This run uses the IHP SG13G2 PDK with a modified .lib file. The gates' delay, capacitance and power values were changed, so the results differ from those of the original IHP SG13G2. The other PDK files (.lef, .gds, wire RC) are unchanged.

File: config.mk
export PLATFORM = ihp-sg13g2
export DESIGN_NAME = dmux4_dispatch_ctrl
export DESIGN_NICKNAME = d
export VERILOG_FILES = /design/src/rtl/dmux4_dispatch_ctrl_pkg.sv /design/src/rtl/dmux4_dispatch_ctrl_dispatch_fifo.sv /design/src/rtl/dmux4_dispatch_ctrl.sv
export SDC_FILE = /design/constraint.sdc
export NUM_CORES = 1
export LEC_CHECK = 0
export ABC_AREA = 1
export ABC_CLOCK_PERIOD_IN_PS = 1300
export BUFFER_PORTS_ARGS = -buffer_cell sg13g2_buf_1
export CAP_MARGIN = 5
export CORE_MARGIN = 25
export CORE_UTILIZATION = 57
export DETAILED_ROUTE_END_ITERATION = 10
export LIB_FILES = /design/modified/sg13g2_stdcell_typ_1p20V_25C.lib
export PLACE_DENSITY = 0.85
export REMOVE_ABC_BUFFERS = 1
export SLEW_MARGIN = 20
export SYNTH_ARGS = -nofsm -noshare
export SYNTH_HDL_FRONTEND = slang
export SYNTH_HIERARCHICAL = 1
export SYNTH_SLANG_ARGS = --single-unit
File: constraint.sdc
create_clock -name clk -period 1.3 [get_ports clk]
set_input_delay 0.13 -clock clk [delete_from_list [all_inputs] [get_ports clk]]
set_output_delay 0.13 -clock clk [all_outputs]
set_load 0.005 [all_outputs]
File: src/rtl/dmux4_dispatch_ctrl_pkg.sv
// Shared definitions for the 4-way dispatch controller: FSM encoding,
// destination codes and the select-to-strobe decode.
package dmux4_dispatch_ctrl_pkg;

    typedef enum logic [1:0] {
        ST_IDLE  = 2'd0,
        ST_SEND  = 2'd1,
        ST_BCAST = 2'd2
    } state_e;

    localparam logic [1:0] DEST_A = 2'd0;
    localparam logic [1:0] DEST_B = 2'd1;
    localparam logic [1:0] DEST_C = 2'd2;
    localparam logic [1:0] DEST_D = 2'd3;

    function automatic logic [3:0] onehot4(input logic [1:0] idx);
        return 4'b0001 << idx;
    endfunction

endpackage

File: src/rtl/dmux4_dispatch_ctrl_dispatch_fifo.sv
// Small power-of-two FIFO holding tagged words; head is visible
// combinationally so the controller can load it on the same edge it leaves IDLE.
module dispatch_fifo #(
    parameter  int W     = 19,
    parameter  int DEPTH = 2,
    localparam int AW    = $clog2(DEPTH),
    localparam int CW    = $clog2(DEPTH + 1)
) (
    input  logic          clk,
    input  logic          rst_n,
    input  logic          push_i,
    input  logic          pop_i,
    input  logic [W-1:0]  wdata_i,
    output logic [W-1:0]  rdata_o,
    output logic [CW-1:0] count_o,
    output logic          empty_o,
    output logic          full_o
);

    logic [W-1:0]  mem_q [DEPTH];
    logic [AW-1:0] wr_ptr_q;
    logic [AW-1:0] rd_ptr_q;
    logic [CW-1:0] count_q;
    logic          push_ok;
    logic          pop_ok;

    assign full_o  = (count_q == CW'(DEPTH));
    assign empty_o = (count_q == '0);
    assign push_ok = push_i && !full_o;
    assign pop_ok  = pop_i && !empty_o;
    assign count_o = count_q;
    assign rdata_o = mem_q[rd_ptr_q];

    // Pointers wrap naturally because DEPTH is a power of two.
    always_ff @(posedge clk or negedge rst_n) begin
        if (!rst_n) begin
            wr_ptr_q <= '0;
            rd_ptr_q <= '0;
            count_q  <= '0;
        end else begin
            if (push_ok) wr_ptr_q <= wr_ptr_q + 1'b1;
            if (pop_ok)  rd_ptr_q <= rd_ptr_q + 1'b1;
            case ({push_ok, pop_ok})
                2'b10:   count_q <= count_q + CW'(1);
                2'b01:   count_q <= count_q - CW'(1);
                default: count_q <= count_q;
            endcase
        end
    end

    always_ff @(posedge clk) begin
        if (push_ok) mem_q[wr_ptr_q] <= wdata_i;
    end

endmodule

File: src/rtl/dmux4_dispatch_ctrl.sv
// Dispatch controller: pulls tagged words from the FIFO and presents them to
// one destination (tagged or round-robin) or to all four in turn.
module dmux4_dispatch_ctrl
    import dmux4_dispatch_ctrl_pkg::*;
#(
    parameter  int WIDTH = 16,
    parameter  int DEPTH = 2,
    localparam int CW    = $clog2(DEPTH + 1)
) (
    input  logic             clk,
    input  logic             rst_n,
    input  logic [WIDTH-1:0] in_data,
    input  logic [1:0]       in_dest,
    input  logic             in_bcast,
    input  logic             in_valid,
    output logic             in_ready,
    input  logic             mode_rr,
    output logic [1:0]       out_sel,
    output logic [WIDTH-1:0] out_data,
    output logic [3:0]       out_valid,
    input  logic [3:0]       out_ready,
    output logic             busy,
    output logic [CW-1:0]    fifo_count
);

    localparam int EW = WIDTH + 3;

    state_e           state_q, state_d;
    logic [1:0]       sel_q, sel_d;
    logic [1:0]       bidx_q, bidx_d;
    logic [1:0]       rr_q, rr_d;
    logic             used_rr_q, used_rr_d;
    logic [WIDTH-1:0] data_q, data_d;
    logic [EW-1:0]    head;
    logic             fifo_empty;
    logic             fifo_full;
    logic             pop;

    assign in_ready = !fifo_full;

    dispatch_fifo #(.W(EW), .DEPTH(DEPTH)) u_fifo (
        .clk     (clk),
        .rst_n   (rst_n),
        .push_i  (in_valid && in_ready),
        .pop_i   (pop),
        .wdata_i ({in_data, in_dest, in_bcast}),
        .rdata_o (head),
        .count_o (fifo_count),
        .empty_o (fifo_empty),
        .full_o  (fifo_full)
    );

    always_ff @(posedge clk or negedge rst_n) begin
        if (!rst_n) begin
            state_q   <= ST_IDLE;
            sel_q     <= DEST_A;
            bidx_q    <= 2'd0;
            rr_q      <= 2'd0;
            used_rr_q <= 1'b0;
            data_q    <= '0;
        end else begin
            state_q   <= state_d;
            sel_q     <= sel_d;
            bidx_q    <= bidx_d;
            rr_q      <= rr_d;
            used_rr_q <= used_rr_d;
            data_q    <= data_d;
        end
    end

    always_comb begin
        state_d   = state_q;
        sel_d     = sel_q;
        bidx_d    = bidx_q;
        rr_d      = rr_q;
        used_rr_d = used_rr_q;
        data_d    = data_q;
        pop       = 1'b0;
        case (state_q)
            ST_IDLE: begin
                if (!fifo_empty) begin
                    data_d = head[EW-1:3];
                    if (head[0]) begin
                        state_d   = ST_BCAST;
                        bidx_d    = 2'd0;
                        sel_d     = DEST_A;
                        used_rr_d = 1'b0;
                    end else begin
                        state_d   = ST_SEND;
                        used_rr_d = mode_rr;
                        sel_d     = mode_rr ? rr_q : head[2:1];
                    end
                end
            end
            ST_SEND: begin
                if (out_ready[sel_q]) begin
                    pop     = 1'b1;
                    state_d = ST_IDLE;
                    if (used_rr_q) rr_d = rr_q + 2'd1;
                end
            end
            ST_BCAST: begin
                if (out_ready[bidx_q]) begin
                    if (bidx_q == 2'd3) begin
                        pop     = 1'b1;
                        state_d = ST_IDLE;
                    end else begin
                        bidx_d = bidx_q + 2'd1;
                        sel_d  = bidx_q + 2'd1;
                    end
                end
            end
            default: state_d = ST_IDLE;
        endcase
    end

    always_comb begin
        out_valid = 4'b0000;
        case (state_q)
            ST_SEND:  out_valid = onehot4(sel_q);
            ST_BCAST: out_valid = onehot4(bidx_q);
            default:  out_valid = 4'b0000;
        endcase
        out_sel  = sel_q;
        out_data = data_q;
        busy     = (state_q != ST_IDLE) || (fifo_count != '0);
    end

endmodule

File: ihp-sg13g2_excerpts/config.mk
# Excerpt of ihp-sg13g2/config.mk
# A value set with ?= is a default, which the design's own settings replace.
export DONT_USE_CELLS += \
sg13g2_lgcp_1 \
sg13g2_sighold \
sg13g2_slgcp_1 \
sg13g2_dfrbp_2
export IO_PLACER_V ?= Metal2
export IO_PLACER_H ?= Metal3
export MIN_ROUTING_LAYER    ?= Metal2
export MAX_ROUTING_LAYER    ?= Metal5
File: ihp-sg13g2_excerpts/tech.lef
# Excerpt of ihp-sg13g2/lef/sg13g2_tech.lef
LAYER Metal1
  TYPE ROUTING ;
  DIRECTION HORIZONTAL ;
  PITCH 0.42 ;
  WIDTH 0.16 ;
END Metal1
LAYER Metal2
  TYPE ROUTING ;
  DIRECTION VERTICAL ;
  PITCH 0.48 ;
  WIDTH 0.20 ;
END Metal2
LAYER Metal3
  TYPE ROUTING ;
  DIRECTION HORIZONTAL ;
  PITCH 0.42 ;
  WIDTH 0.20 ;
END Metal3
LAYER Metal4
  TYPE ROUTING ;
  DIRECTION VERTICAL ;
  PITCH 0.48 ;
  WIDTH 0.20 ;
END Metal4
LAYER Metal5
  TYPE ROUTING ;
  DIRECTION HORIZONTAL ;
  PITCH 0.42 ;
  WIDTH 0.20 ;
END Metal5
# Excerpt of ihp-sg13g2/lef/sg13g2_stdcell.lef
SITE CoreSite
  CLASS CORE ;
  SIZE 0.48 BY 3.78 ;
END CoreSite
File: ihp-sg13g2_excerpts/setRC.tcl
# Excerpt of ihp-sg13g2/setRC.tcl
# Resistance in kohm and capacitance in pF, per um of wire. Final timing uses extracted values instead.
set_layer_rc -layer Metal2 -resistance 2.53519E-03 -capacitance 1.69121E-04
set_layer_rc -layer Metal3 -resistance 1.54329E-03 -capacitance 1.82832E-04
set_layer_rc -layer Metal4 -resistance 6.31424E-04 -capacitance 1.66454E-04
set_layer_rc -layer Metal5 -resistance 6.84051E-04 -capacitance 8.57431E-05
set_wire_rc -signal -resistance 2.07259E-03 -capacitance 1.73072E-04
set_wire_rc -clock -resistance 2.48603E-03 -capacitance 1.44812E-04
File: ihp-sg13g2_excerpts/modified/cells.lib
/* modified .lib (not the original values) */
/* Excerpt of the modified library that the flow read. It holds, for a selection of cell families,
   the type with the most instances after synthesis (run 1). Some cells of the worst setup path
   after synthesis (run 1) are included. Delay tables are given for some arcs of that path, cut to
   the rows and columns near its slews and loads. Further tables are examples, with their first few
   index points only. Everything else is left out. */
/* /design/modified/sg13g2_stdcell_typ_1p20V_25C.lib (modified) */
library (sg13g2_stdcell_typ_1p20V_25C) {
  delay_model : table_lookup;
  capacitive_load_unit (1,pf);
  leakage_power_unit : "1pW";
  time_unit : "1ns";
  voltage_unit : "1V";
  nom_voltage : 1.2;
  power_lut_template (POWER_7x7ds1) {
    variable_1 : input_transition_time;
    variable_2 : total_output_net_capacitance;
  }
  lu_table_template (TIMING_DELAY_7x7ds1) {
    variable_1 : input_net_transition;
    variable_2 : total_output_net_capacitance;
  }
  power_lut_template (passive_POWER_7x1ds1) {
    variable_1 : input_transition_time;
  }
  cell (sg13g2_a21oi_1) {
    area : 9.072;
    cell_leakage_power : 199.19;
    pin (Y) {
      direction : "output";
      function : "!((A1*A2)+B1)";
      timing () {
        related_pin : "A1";
        timing_sense : negative_unate;
        timing_type : combinational;
        cell_rise (TIMING_DELAY_7x7ds1) {
          index_1 ("0.0186, 0.0966");
          index_2 ("0.001, 0.0234");
          values ( \
            "0.0544158, 0.207295", \
            "0.0842714, 0.244948" \
          );
        }
      }
    }
    pin (A1) {
      direction : "input";
      capacitance : 0.00217002;
    }
    pin (A2) {
      direction : "input";
      capacitance : 0.00219563;
    }
    pin (B1) {
      direction : "input";
      capacitance : 0.00207237;
    }
  }
  cell (sg13g2_buf_1) {
    area : 7.2576;
    cell_leakage_power : 212.912;
    pin (X) {
      direction : "output";
      function : "A";
    }
    pin (A) {
      direction : "input";
      capacitance : 0.00203705;
    }
  }
  cell (sg13g2_buf_8) {
    area : 23.5872;
    pin (X) {
      direction : "output";
      function : "A";
      timing () {
        related_pin : "A";
        timing_sense : positive_unate;
        timing_type : combinational;
        cell_rise (TIMING_DELAY_7x7ds1) {
          index_1 ("0.0186, 0.0966, 0.174");
          index_2 ("0.001, 0.1872");
          values ( \
            "0.0597813, 0.137721", \
            "0.100236, 0.179434", \
            "0.126555, 0.207854" \
          );
        }
        cell_fall (TIMING_DELAY_7x7ds1) {
          index_1 ("0.0186, 0.0966");
          index_2 ("0.001, 0.1872");
          values ( \
            "0.0674537, 0.137585", \
            "0.107212, 0.178638" \
          );
        }
      }
    }
    pin (A) {
      direction : "input";
      capacitance : 0.0077092;
    }
  }
  cell (sg13g2_dfrbpq_1) {
    area : 48.9888;
    cell_leakage_power : 658.566;
    pin (Q) {
      direction : "output";
      function : "IQ";
      timing () {
        related_pin : "CLK";
        timing_sense : non_unate;
        timing_type : rising_edge;
        cell_rise (TIMING_DELAY_7x7ds1) {
          index_1 ("0.0186, 0.0966");
          index_2 ("0.001, 0.0234, 0.039");
          values ( \
            "0.198516, 0.281376, 0.336387", \
            "0.246231, 0.329822, 0.38498" \
          );
        }
      }
    }
    pin (CLK) {
      direction : "input";
      capacitance : 0.00193878;
      internal_power () {
        rise_power (passive_POWER_7x1ds1) {
          index_1 ("0.0186, 0.0966");
          values ( \
            "0.0107154, 0.0103407" \
          );
        }
      }
    }
    pin (D) {
      direction : "input";
      capacitance : 0.000993734;
    }
    pin (RESET_B) {
      direction : "input";
      capacitance : 0.00356066;
    }
    ff (IQ,IQN) {
      clear : "RESET_B'";
      clocked_on : "CLK";
      next_state : "D";
    }
  }
  cell (sg13g2_inv_1) {
    area : 5.4432;
    cell_leakage_power : 83.7943;
    pin (Y) {
      direction : "output";
      function : "!(A)";
    }
    pin (A) {
      direction : "input";
      capacitance : 0.00255203;
    }
  }
  cell (sg13g2_inv_2) {
    area : 7.2576;
    pin (Y) {
      direction : "output";
      function : "!(A)";
      timing () {
        related_pin : "A";
        timing_sense : negative_unate;
        timing_type : combinational;
        cell_fall (TIMING_DELAY_7x7ds1) {
          index_1 ("0.0186, 0.0966, 0.174");
          index_2 ("0.001, 0.0468, 0.078");
          values ( \
            "0.0212824, 0.0881503, 0.130572", \
            "0.0420883, 0.144216, 0.190699", \
            "0.0528435, 0.185964, 0.240603" \
          );
        }
      }
    }
    pin (A) {
      direction : "input";
      capacitance : 0.00505064;
    }
  }
  cell (sg13g2_mux2_1) {
    area : 18.144;
    cell_leakage_power : 408.923;
    pin (X) {
      direction : "output";
      function : "(!S*A0)+(S*A1)";
      timing () {
        related_pin : "A0";
        timing_sense : positive_unate;
        timing_type : combinational;
        cell_rise (TIMING_DELAY_7x7ds1) {
          index_1 ("0.0186, 0.0966, 0.174");
          index_2 ("0.001, 0.0234, 0.039");
          values ( \
            "0.0676534, 0.128128, 0.16614", \
            "0.0980647, 0.158824, 0.196918", \
            "0.118759, 0.180283, 0.2185" \
          );
        }
      }
      internal_power () {
        related_pin : "S";
        rise_power (POWER_7x7ds1) {
          index_1 ("0.0186, 0.0966, 0.174");
          index_2 ("0.001, 0.0234");
          values ( \
            "0.00943984, 0.00983566", \
            "0.00934485, 0.0097206", \
            "0.0093124, 0.00961452" \
          );
        }
      }
    }
    pin (A0) {
      direction : "input";
      capacitance : 0.00264152;
    }
    pin (A1) {
      direction : "input";
      capacitance : 0.00274038;
    }
    pin (S) {
      direction : "input";
      capacitance : 0.00479779;
    }
  }
  cell (sg13g2_nand2_1) {
    area : 7.2576;
    cell_leakage_power : 94.2449;
    pin (Y) {
      direction : "output";
      function : "!(A*B)";
      internal_power () {
        related_pin : "B";
        rise_power (POWER_7x7ds1) {
          index_1 ("0.0186, 0.0966");
          index_2 ("0.001, 0.0234");
          values ( \
            "0.00136189, 0.00146489", \
            "0.00125538, 0.00136985" \
          );
        }
      }
    }
    pin (A) {
      direction : "input";
      capacitance : 0.00274163;
    }
    pin (B) {
      direction : "input";
      capacitance : 0.00282921;
    }
  }
  cell (sg13g2_nand2_2) {
    area : 10.8864;
    pin (Y) {
      direction : "output";
      function : "!(A*B)";
      timing () {
        related_pin : "A";
        timing_sense : negative_unate;
        timing_type : combinational;
        cell_rise (TIMING_DELAY_7x7ds1) {
          index_1 ("0.0186, 0.0966");
          index_2 ("0.001, 0.0468, 0.078");
          values ( \
            "0.0198315, 0.0840923, 0.126164", \
            "0.0378027, 0.125471, 0.169003" \
          );
        }
      }
    }
    pin (A) {
      direction : "input";
      capacitance : 0.00531204;
    }
    pin (B) {
      direction : "input";
      capacitance : 0.00542747;
    }
  }
  cell (sg13g2_nand3_1) {
    area : 9.072;
    pin (Y) {
      direction : "output";
      function : "!(A*B*C)";
      timing () {
        related_pin : "C";
        timing_sense : negative_unate;
        timing_type : combinational;
        cell_fall (TIMING_DELAY_7x7ds1) {
          index_1 ("0.0186, 0.0966, 0.174");
          index_2 ("0.001, 0.0234, 0.039");
          values ( \
            "0.0554366, 0.186738, 0.27688", \
            "0.0804061, 0.21705, 0.307675", \
            "0.0968923, 0.242678, 0.334497" \
          );
        }
      }
    }
    pin (A) {
      direction : "input";
      capacitance : 0.00273578;
    }
    pin (B) {
      direction : "input";
      capacitance : 0.00285902;
    }
    pin (C) {
      direction : "input";
      capacitance : 0.00283021;
    }
  }
  cell (sg13g2_nor2_1) {
    area : 7.2576;
    cell_leakage_power : 147.604;
    pin (Y) {
      direction : "output";
      function : "!(A+B)";
    }
    pin (A) {
      direction : "input";
      capacitance : 0.00282783;
    }
    pin (B) {
      direction : "input";
      capacitance : 0.00271473;
    }
  }
  cell (sg13g2_nor2b_1) {
    area : 9.072;
    pin (Y) {
      direction : "output";
      function : "!(A+!B_N)";
      timing () {
        related_pin : "A";
        timing_sense : negative_unate;
        timing_type : combinational;
        cell_rise (TIMING_DELAY_7x7ds1) {
          index_1 ("0.0186, 0.0966");
          index_2 ("0.001, 0.0234, 0.039");
          values ( \
            "0.0349688, 0.166407, 0.255673", \
            "0.0576716, 0.201326, 0.290707" \
          );
        }
      }
    }
    pin (A) {
      direction : "input";
      capacitance : 0.00271884;
    }
    pin (B_N) {
      direction : "input";
      capacitance : 0.00210731;
    }
  }
  cell (sg13g2_o21ai_1) {
    area : 9.072;
    cell_leakage_power : 173.497;
    pin (Y) {
      direction : "output";
      function : "!((A1+A2)*B1)";
      timing () {
        related_pin : "A1";
        timing_sense : negative_unate;
        timing_type : combinational;
        cell_rise (TIMING_DELAY_7x7ds1) {
          index_1 ("0.0186, 0.0966");
          index_2 ("0.001, 0.0234, 0.039");
          values ( \
            "0.0795414, 0.266116, 0.393871", \
            "0.113464, 0.304678, 0.43277" \
          );
        }
      }
    }
    pin (A1) {
      direction : "input";
      capacitance : 0.00256238;
    }
    pin (A2) {
      direction : "input";
      capacitance : 0.00253886;
    }
    pin (B1) {
      direction : "input";
      capacitance : 0.00243932;
    }
  }
  cell (sg13g2_tiehi) {
    area : 7.2576;
    cell_leakage_power : 109.164;
    pin (L_HI) {
      direction : "output";
      function : "1";
    }
  }
  cell (sg13g2_xnor2_1) {
    area : 14.5152;
    cell_leakage_power : 303.837;
    pin (Y) {
      direction : "output";
      function : "!(A^B)";
      timing () {
        related_pin : "A";
        timing_sense : non_unate;
        timing_type : combinational;
        cell_rise (TIMING_DELAY_7x7ds1) {
          index_1 ("0.0186, 0.0966");
          index_2 ("0.001, 0.0234, 0.039");
          values ( \
            "0.0522203, 0.178958, 0.265293", \
            "0.0786603, 0.20984, 0.296524" \
          );
        }
      }
    }
    pin (A) {
      direction : "input";
      capacitance : 0.00522826;
    }
    pin (B) {
      direction : "input";
      capacitance : 0.00473213;
    }
  }
}
The following results are with the modified .lib, not the original.
; Use of the excerpt's cells after synthesis (run 1)
[synth_cell_usage]
columns = lib_cell, count, total_area_um2
row1 = nand2_1, 94, 682.2
row2 = dfrbpq_1, 67, 3282.2
row3 = mux2_1, 37, 671.3
row4 = nor2_1, 20, 145.2
row5 = nand2_2, 15, 163.3
row6 = inv_1, 12, 65.3
row7 = nand3_1, 8, 72.6
row8 = buf_1, 8, 58.1
row9 = buf_8, 6, 141.5
row10 = a21oi_1, 6, 54.4
row11 = nor2b_1, 4, 36.3
row12 = o21ai_1, 4, 36.3
row13 = inv_2, 3, 21.8
row14 = xnor2_1, 2, 29.0
row15 = tiehi, 1, 7.3
row16 = types not in the excerpt (10), 57, 622.3
row17 = total, 344, 6089.1

; Worst setup path after synthesis (run 1), arc by arc
; Ideal clock, no wire load.
[synth_launch]
path_type = register to register
launch_clk_at_ns = 0.0000
[synth_arcs]
columns = lib_cell, arc, edge_in_out, input_transition_ns, fanout, output_load_pF, cell_delay_ns
row1 = dfrbpq_1, CLK -> Q, rise -> rise, 0.0000, 5, 0.0187, 0.2525
row2 = inv_2, A -> Y, rise -> fall, 0.1081, 2, 0.0074, 0.0586
row3 = nand2_2, A -> Y, fall -> rise, 0.0401, 6, 0.0157, 0.0475
row4 = inv_1, A -> Y, rise -> fall, 0.0540, 3, 0.0078, 0.0594
row5 = nor2b_1, A -> Y, fall -> rise, 0.0450, 1, 0.0078, 0.0840
row6 = buf_8, A -> X, rise -> rise, 0.0859, 7, 0.0174, 0.1016
row7 = nand3_1, C -> Y, rise -> fall, 0.0272, 1, 0.0076, 0.0969
row8 = buf_8, A -> X, fall -> fall, 0.0882, 10, 0.0319, 0.1147
row9 = buf_8, A -> X, fall -> fall, 0.0317, 10, 0.0522, 0.0935
row10 = nand2_2, A -> Y, fall -> rise, 0.0377, 1, 0.0028, 0.0270
row11 = nand2_1, A -> Y, rise -> fall, 0.0232, 1, 0.0010, 0.0306
[synth_capture]
t_arrival_ns = 0.9665
required_time_ns = 1.1499
path_slack_ns = 0.1834

The following results are with the modified .lib, not the original.
==> results of run 1 <==
[repair_timing]
action                                  4_1_cts  5_1_grt
pin swaps                                     0        4
endpoints found under the hold margin        33        1
hold buffers                                 18        1
setup buffers                                 2        3
resized for setup                             6       22
endpoints found under the setup margin        4       51
[cells in the mapped netlist, drive strengths merged]
cell type	instances	area share (%)
xor2	2	0.48
nand3	8	1.2
nand2b	3	0.45
o21ai	4	0.60
nand4	39	7.0
tiehi	1	0.12
a21oi	7	1.1
a22oi	1	0.18
nor3	1	0.15
nor2	22	2.7
nand2	109	14
nor2b	4	0.60
xnor2	2	0.48
mux2	37	11
buf	21	4.5
dfrbpq	67	54
inv	16	1.6
[worst min path at each step]
stage | to | slack [ns] | cells after the start
after floorplan | bidx_q[0] | 0.25 | 0
after global placement | out_data[12] | 0.33 | 1
after detailed placement | out_data[12] | 0.33 | 1
after CTS | u_fifo/mem_q[1][11] | 0.0003 | 3
after global routing | u_fifo/mem_q[1][11] | 0.01 | 3
final | u_fifo/mem_q[1][11] | 0.02 | 3
[registers in the layout (all words and copies together), names as in the netlist]
name             count
used_rr_q            1
u_fifo/count_o       2
u_fifo/rd_ptr_q      1
state_q              2
u_fifo/wr_ptr_q      1
out_sel              2
u_fifo/mem_q        38
bidx_q               2
out_data            16
rr_q                 2
[power by group through the flow]
| stage | clock [µW] | sequential, µW | combinational [µW] |
|---|---|---|---|
| after floorplan | 0 | 4420 | 1600 |
| after global placement | 0 | 4400 | 2400 |
| after detailed placement | 0 | 4440 | 2460 |
| after CTS | 1350 | 4420 | 2540 |
| after global routing | 1450 | 4520 | 2980 |
| final | 1330 | 4430 | 2620 |
[routing by layer]
| layer | up-vias | share of wire (%) | wire (µm) | global-route usage (%) |
|---|---|---|---|---|
| Metal1 | 1490 | - | - | - |
| Metal2 | 1259 | 53 | 6182 | 18.24 |
| Metal3 | 84 | 41 | 4823 | 10.27 |
| Metal4 | 2 | 5.8 | 672 | 0.2493 |
| Metal5 | - | 0.043 | 5 | 0 |
[area by class of cell]
class,count,area [µm²]
tie cells,38,275.8
multi-input cells,239,2464
flip-flops and latches,67,3290
inverters,16,99.79
fillers,437,2415
clock buffers,30,486.3
repair buffers,116,1065
[stage by stage]
stage / util, % / setup WS (ns)
floorplan: - / -1.215
finish: 76.08 / 0.005157
global placement: 66.98 / 0.1330
CTS: 75.13 / 0.007165
detailed placement: 66.98 / 0.02518
global route: 76.08 / -0.1109
[kinds of logic after synthesis]
group	after synthesis	synth area share [%]
other cells	1	0.1192
buf+inv	37	6.109
mux	37	11.03
compound gates	12	1.906
xor+xnor	4	0.9535
flops	67	53.90
simple gates	186	25.98
[critical path: stages (launching register included)]
cell	delay (ns)
dfrbpq_2	0.25
inv_4	0.04
nor2_2	0.08
buf_8	0.10
o21ai_1	0.09
nand2b_1	0.11
nor2_1	0.06
buf_2	0.09
==> flow_summary.yaml, run 1 <==
worst_setup_path:
  cp.arrival_ns: 1.16
  r2r_slack_ns: 0.11
  startpoint: "state_q[1]"
  r2r-start: "state_q[1]"
  worst_r2r_path_depth: 6
  critPathRequiredTime_ns: 1.17
  critPathLaunchType: "flip-flop"
  crit_type: "reg2out"
  cp-end-kind: "output port"
  crit_path_max_fanout: 4
  reg2reg_to: "out_data[10]"
  endpoint: "out_valid[1]"
global_routing:
  antenna_found_initial: 0
  grt_usage_pct: 6.956
  grt_overflow: 0
  grt_pass1_vias: 2915
  grt_max_degree: 17
  grt_pass1_wl_um: 18370
die:
  die_area_mm2: 0.02352
  tap_cells: 0
  coreArea_mm2: 0.01010
  die_y_um: 153.4
  die_x_um: 153.4
  ios: 53
  start_util_pct: 60.32
  row_count: 26
power_and_ir_drop:
  ir_drop_mv: 13.42
  powerDensity_mw_per_mm2: 1091
  finalPower_uw: 8382
  switching_power_uw: 2277
  sequentialPowerShare_pct: 52.9
  combinationalPowerShare_pct: 31.3
  p_int_uw: 6105
  clkPwrFrac_pct: 15.8
  leakagePower_uw: 0.3481
  sw_frac_of_total_pct: 27.16
run_status:
  status: "complete, but fails checks"
  violations: "fanout limit"
place:
  gp_congestion: 0.5274
  port_buffers: 52
  hpwl_um: 8593
  place_area_mm2: 0.006762
  dp.cells: 452
cts:
  clockBufferDepth: 2
  cts_inserted_buffers: 17
  h-tree-depth: 4
  cts-root-buf: "buf_4"
  clk_latency_ns: 0.34
  cts_tree: "built"
  cts.clk_slew.worst_paths_ns: 0.03
  cts.sinks: 67
job:
  max-cap-violations: 0
sta:
  post-route-min-period_ns: 1.295
  grt_setup_unrepaired: "yes"
  whs_ns: 0.01827
  clock_skew_ns: 0.002823
  worst_pin_slew_ns: 0.2230
  finalMaxSlewViolations: 0
  timing.final.hold_violations: 0
  final-setup-viol-count: 0
  drv_fanout: 1
  fin_crit_sh_pct: 99.60
  setup_tns_ns: 0
  timing.fmax_ghz: 0.7723
  max_slew_margin_pct: 91.11
synth:
  synth_area_mm2: 0.006089
  ys_warn_count: 4
  synth_cells: 344
  ys_ff_latch: 67
  ys_seq_area_share_pct: 53.90
  yosysUniqueCellTypes: 25
  syn_area_per_cell_um2: 17.70
worst_hold_path:
  hold_start: "in_data[8]"
  hold_class: "in2reg"
routing:
  drc: 0
  dr.pass1.iters: 5
  vias: 2835
  drtAntennaViolNets: 0
  first_iter_violations: 223
  vias_per_cell: 5.603
  wl_per_cell_um: 23.09
  totalWireLength_um: 11680
layout:
  layout_commonest_cell: "buf_1"
  syn_to_final_growth_pct: 26.13
  nets: 522
  postLayoutCellArea_mm2: 0.007680
  antenna_cells: 0
  layout_common_cells: "93 x buf_1, 92 x nand2_1, 63 x dfrbpq_1, 39 x nand4_1, 38 x tiehi"
  final_cells: 506
  drive_gt1_share_pct: 14.03
Note: power is estimated with default switching activity, not from simulation.
==> run 2, diff against run 1 <==
CORE_UTILIZATION = 50   (was 57)
PLACE_DENSITY = 0.76   (was 0.85)
The following results are with the modified .lib, not the original.
==> flow_summary.yaml, run 2 (synthesis results as in run 1) <==
run_status:
  status: "complete, but fails checks"
  violations: "fanout limit"
worst_setup_path:
  crit_type: "reg2out"
  cp-end-kind: "output port"
  r2r-start: "u_fifo/count_o[1]"
  cp.arrival_ns: 1.15
  reg2reg_to: "u_fifo/mem_q[1][17]"
  crit_chain: "inv_4 > nor2_2 > buf_8 > nand2_2 > o21ai_1 > nand2_1 > nor2_1 > buf_2"
  critPathRequiredTime_ns: 1.17
  r2r_slack_ns: 0.11
  critPathLaunchType: "flip-flop"
  worst_r2r_path_depth: 7
  crit_path_max_fanout: 3
  cpPeakStageDelay_ns: 0.25
  cp_slowest_cell: "dfrbpq_2"
die:
  start_util_pct: 52.57
  die_y_um: 160.4
  coreArea_mm2: 0.01158
  row_count: 28
  ios: 53
  die_x_um: 160.4
  tap_cells: 0
  die_area_mm2: 0.02571
routing:
  totalWireLength_um: 11560
  drt-metal2-wl_um: 6221
  drtAntennaViolNets: 0
  vias: 2761
  metal4_length_um: 369
  first_iter_violations: 208
  wl_per_cell_um: 22.71
  drc: 0
  dr.pass1.iters: 4
  vias_per_cell: 5.424
  wl_metal3_um: 4966
layout:
  layout_common_cells: "97 x buf_1, 93 x nand2_1, 64 x dfrbpq_1, 39 x nand4_1, 38 x tiehi"
  largest_reg_flops: 38
  drive_gt1_share_pct: 12.38
  fillerInstances: 580
  largest_register: "u_fifo/mem_q"
  syn_to_final_growth_pct: 26.52
  layout_commonest_cell: "buf_1"
  final_cells: 509
  antenna_cells: 0
  nets: 525
  postLayoutCellArea_mm2: 0.007704
global_routing:
  grt_pass1_vias: 2939
  grt_overflow: 0
  grt_max_degree: 17
  antenna_found_initial: 0
  grt_pass1_wl_um: 18850
  grt_usage_pct: 6.472
cts:
  cts.sinks: 67
  clk_latency_ns: 0.35
  cts-root-buf: "buf_4"
  cts_inserted_buffers: 17
  h-tree-depth: 4
  cts_tree: "built"
  cts.clk_slew.worst_paths_ns: 0.03
  clockBufferDepth: 2
power_and_ir_drop:
  powerDensity_mw_per_mm2: 1088
  ir_drop_mv: 9.292
  leakagePower_uw: 0.5091
sta:
  finalMaxSlewViolations: 0
  whs_ns: 0.04359
  grt_setup_unrepaired: "yes"
  setup_tns_ns: 0
  drv_fanout: 1
  timing.fmax_ghz: 0.7802
  timing.final.hold_violations: 0
  worst_pin_slew_ns: 0.2205
  setup_slack_ns: 0.01824
  post-route-min-period_ns: 1.282
  clock_skew_ns: 0.003210
  max_slew_margin_pct: 91.21
  final-setup-viol-count: 0
  fin_crit_sh_pct: 98.60
worst_hold_path:
  hold_start: "mode_rr"
  hold_class: "in2reg"
  whs_path_depth: 3
  hold_path_end: "used_rr_q"
place:
  hpwl_um: 8779
  dp.cells: 454
  gp_congestion: 0.5333
  place_area_mm2: 0.006804
  dp_worst_setup_slack_ns: -0.008930
  port_buffers: 52
job:
  max-cap-violations: 0
==> run 2: area by class of cell <==
cell class / count / area [µm²] / share of cell area, %
clock buffer: 30 / 486.3 / 6.312
inverter: 16 / 97.98 / 1.272
sequential: 67 / 3288 / 42.68
multi-input combinational: 239 / 2446 / 31.75
tie: 38 / 275.8 / 3.580
timing repair buffer: 119 / 1110 / 14.41
==> run 2: worst max path at each step <==
stage / end / startpoint / slack (ns) / cells after the start
after floorplan: u_fifo/mem_q[0][10] / u_fifo/count_o[0] / -1.21 / 7
after global placement: u_fifo/rd_ptr_q / out_sel[0] / 0.13 / 9
after detailed placement: u_fifo/mem_q[1][17] / u_fifo/count_o[1] / -0.009 / 7
after CTS: out_valid[3] / state_q[1] / -0.004 / 8
after global routing: out_valid[3] / state_q[1] / -0.10 / 8
final: out_valid[3] / state_q[1] / 0.02 / 8
==> run 2: report_power, final <==
part,total (µW),internal [µW],switching [µW]
combinational,2650,1260,1390
clock,1320,830,493
sequential,4410,4050,366
total,8380,6130,2250
==> run 2: critical path: cells and delay by family (launching register included) <==
| family | cells | cell delay, ns |
|---|---|---|
| buffers and inverters | 3 | 0.23 |
| flip-flops | 1 | 0.25 |
| AO/OA/AOI/OAI | 1 | 0.06 |
| AND/OR/NAND/NOR | 4 | 0.26 |
==> run 2: stage by stage <==
| stage | util, % | total power (µW) |
|---|---|---|
| global placement | 58.74 | 6851 |
| detailed placement | 58.74 | 6965 |
| global route | 66.51 | 8988 |
| floorplan | - | 6024 |
| CTS | 65.87 | 8394 |
| finish | 66.51 | 8382 |
==> run 2: timing repair <==
item,4_1_cts,5_1_grt
gates resized for setup,7,12
pin swaps,1,5
setup buffers,2,4
hold buffers,18,1
setup endpoints to repair,9,20
endpoints found under the hold margin,33,1
==> run 2: metal layers <==
layer | vias up | GRT usage (%) | part of all wire [%]
Metal4 | 0 | 0.3141 | 3.2
Metal1 | 1496 | - | -
Metal3 | 58 | 9.938 | 43
Metal2 | 1207 | 16.40 | 54
Metal5 | - | 0 | 0
==> run 3, diff against run 2 <==
SETUP_SLACK_MARGIN = 0.4   (was not set)
The following results are with the modified .lib, not the original.
==> flow_summary.yaml, run 3 (synthesis results as in run 1) <==
worst_setup_path:
  crit_chain: "inv_4 > nor2_2 > buf_8 > nand2_2 > o21ai_1 > nand2_1 > nor2_1 > buf_2"
  critPathLaunchType: "flip-flop"
  r2r-start: "u_fifo/count_o[0]"
  cpPeakStageDelay_ns: 0.25
  cp-end-kind: "output port"
  crit_type: "reg2out"
  cp_slowest_cell: "dfrbpq_2"
  cp_num_buf_inv: 3
  cp.arrival_ns: 1.15
  crit_path_max_fanout: 3
  critPathRequiredTime_ns: 1.17
  startpoint: "state_q[1]"
  cp_top_family: "flip-flops"
place:
  dp.cells: 454
  gp_congestion: 0.5333
  dp_worst_setup_slack_ns: -0.008930
  place_area_mm2: 0.006804
  port_buffers: 52
  hpwl_um: 8779
layout:
  multi_input_area_mm2: 0.002694
  regArea_mm2: 0.003297
  layout_commonest_cell: "buf_1"
  layout_common_cells: "95 x buf_1, 71 x nand2_2, 59 x dfrbpq_1, 41 x buf_8, 39 x nand4_1"
  postLayoutCellArea_mm2: 0.008914
  syn_to_final_growth_pct: 46.39
  largest_reg_flops: 38
  final_cells: 546
  antenna_cells: 0
  drive_gt1_share_pct: 32.60
  fillerInstances: 426
  largest_register: "u_fifo/mem_q"
  nets: 562
sta:
  clock_skew_ns: 0.002502
  setup_tns_ns: 0
  grt_setup_unrepaired: "yes"
  fin_crit_sh_pct: 98.28
  post-route-min-period_ns: 1.278
  drv_fanout: 1
  worst_pin_slew_ns: 0.2184
  timing.fmax_ghz: 0.7827
  final-setup-viol-count: 0
  max_slew_margin_pct: 91.29
  setup_slack_ns: 0.02232
  whs_ns: 0.06183
  finalMaxSlewViolations: 0
  timing.final.hold_violations: 0
routing:
  dr.pass1.iters: 4
  wl_per_cell_um: 26.39
  drt-metal2-wl_um: 7860
  metal4_length_um: 988
  vias_per_cell: 5.672
  drtAntennaViolNets: 0
  drc: 0
  totalWireLength_um: 14410
  wl_metal3_um: 5540
  first_iter_violations: 270
  vias: 3097
global_routing:
  grt_pass1_vias: 3131
  grt_max_degree: 17
  grt_pass1_wl_um: 20890
  grt_overflow: 0
  grt_usage_pct: 7.164
  antenna_found_initial: 0
die:
  coreArea_mm2: 0.01158
  row_count: 28
  die_x_um: 160.4
  die_area_mm2: 0.02571
  start_util_pct: 52.57
  ios: 53
  tap_cells: 0
  die_y_um: 160.4
worst_hold_path:
  hold_start: "mode_rr"
  hold_class: "in2reg"
power_and_ir_drop:
  powerDensity_mw_per_mm2: 1091
  leakagePower_uw: 0.4506
  ir_drop_mv: 12.38
cts:
  clk_latency_ns: 0.34
  cts_tree: "built"
  cts.clk_slew.worst_paths_ns: 0.03
  clockBufferDepth: 2
  cts-root-buf: "buf_4"
  cts_inserted_buffers: 17
  h-tree-depth: 4
  cts.sinks: 67
run_status:
  status: "complete, but fails checks"
  violations: "fanout limit"
job:
  max-cap-violations: 0
-- run 3: tightest hold or removal path, stage by stage --
cell     delay [ns]
buf_1          0.10
nand2_1        0.05
o21ai_1        0.08
-- run 3: where the power goes --
| group | total, µW | internal [µW] | switching [µW] |
|---|---|---|---|
| Sequential | 4490 | 4060 | 432 |
| Clock | 1350 | 829 | 521 |
| Combinational | 3880 | 2020 | 1860 |
| Total | 9720 | 6910 | 2810 |
-- run 3: worst paths after layout --
| check | endpoint | slack, ns | cells after the start |
|---|---|---|---|
| min in group asynchronous | out_data[15] | 0.10 | 1 |
| max in group asynchronous | u_fifo/count_o[1] | 0.90 | 2 |
| worst max register to register | u_fifo/count_o[1] | 0.08 | 12 |
| worst max-delay path | out_valid[3] | 0.02 | 8 |
| worst min-delay path | used_rr_q | 0.06 | 3 |
| worst min register to register | u_fifo/mem_q[0][15] | 0.34 | 2 |
-- run 3: timing repair --
| item | 4_1_cts | 5_1_grt |
|---|---|---|
| hold endpoints to repair | 36 | 0 |
| pin swaps | 23 | 29 |
| gates resized for setup | 94 | 83 |
| setup buffers | 37 | 6 |
| setup endpoints to repair | 74 | 79 |
| hold buffers | 19 | 0 |
| gates cloned | 0 | 0 |
-- run 3: per-layer routing --
metal	share of wire (%)	GRT usage, %	up-vias
Metal4	6.9	0.1396	3
Metal1	-	-	1566
Metal2	55	19.09	1410
Metal5	0.14	0	-
Metal3	38	10.44	118
-- run 3: cell type report --
| type | count | share of cell area, % |
|---|---|---|
| Clock buffer | 30 | 5.455 |
| Inverter | 16 | 1.384 |
| Multi-Input combinational cell | 239 | 30.23 |
| Sequential cell | 67 | 36.98 |
| Tie cell | 38 | 3.094 |
| Timing Repair Buffer | 156 | 22.86 |
-- run 3: metrics by stage --
step | util (%) | total power (µW)
6_report | 76.96 | 9724
4_1_cts | 71.98 | 9020
2_1_floorplan | - | 6024
5_1_grt | 76.96 | 10320
3_3_place_gp | 58.74 | 6851
3_5_place_dp | 58.74 | 6965
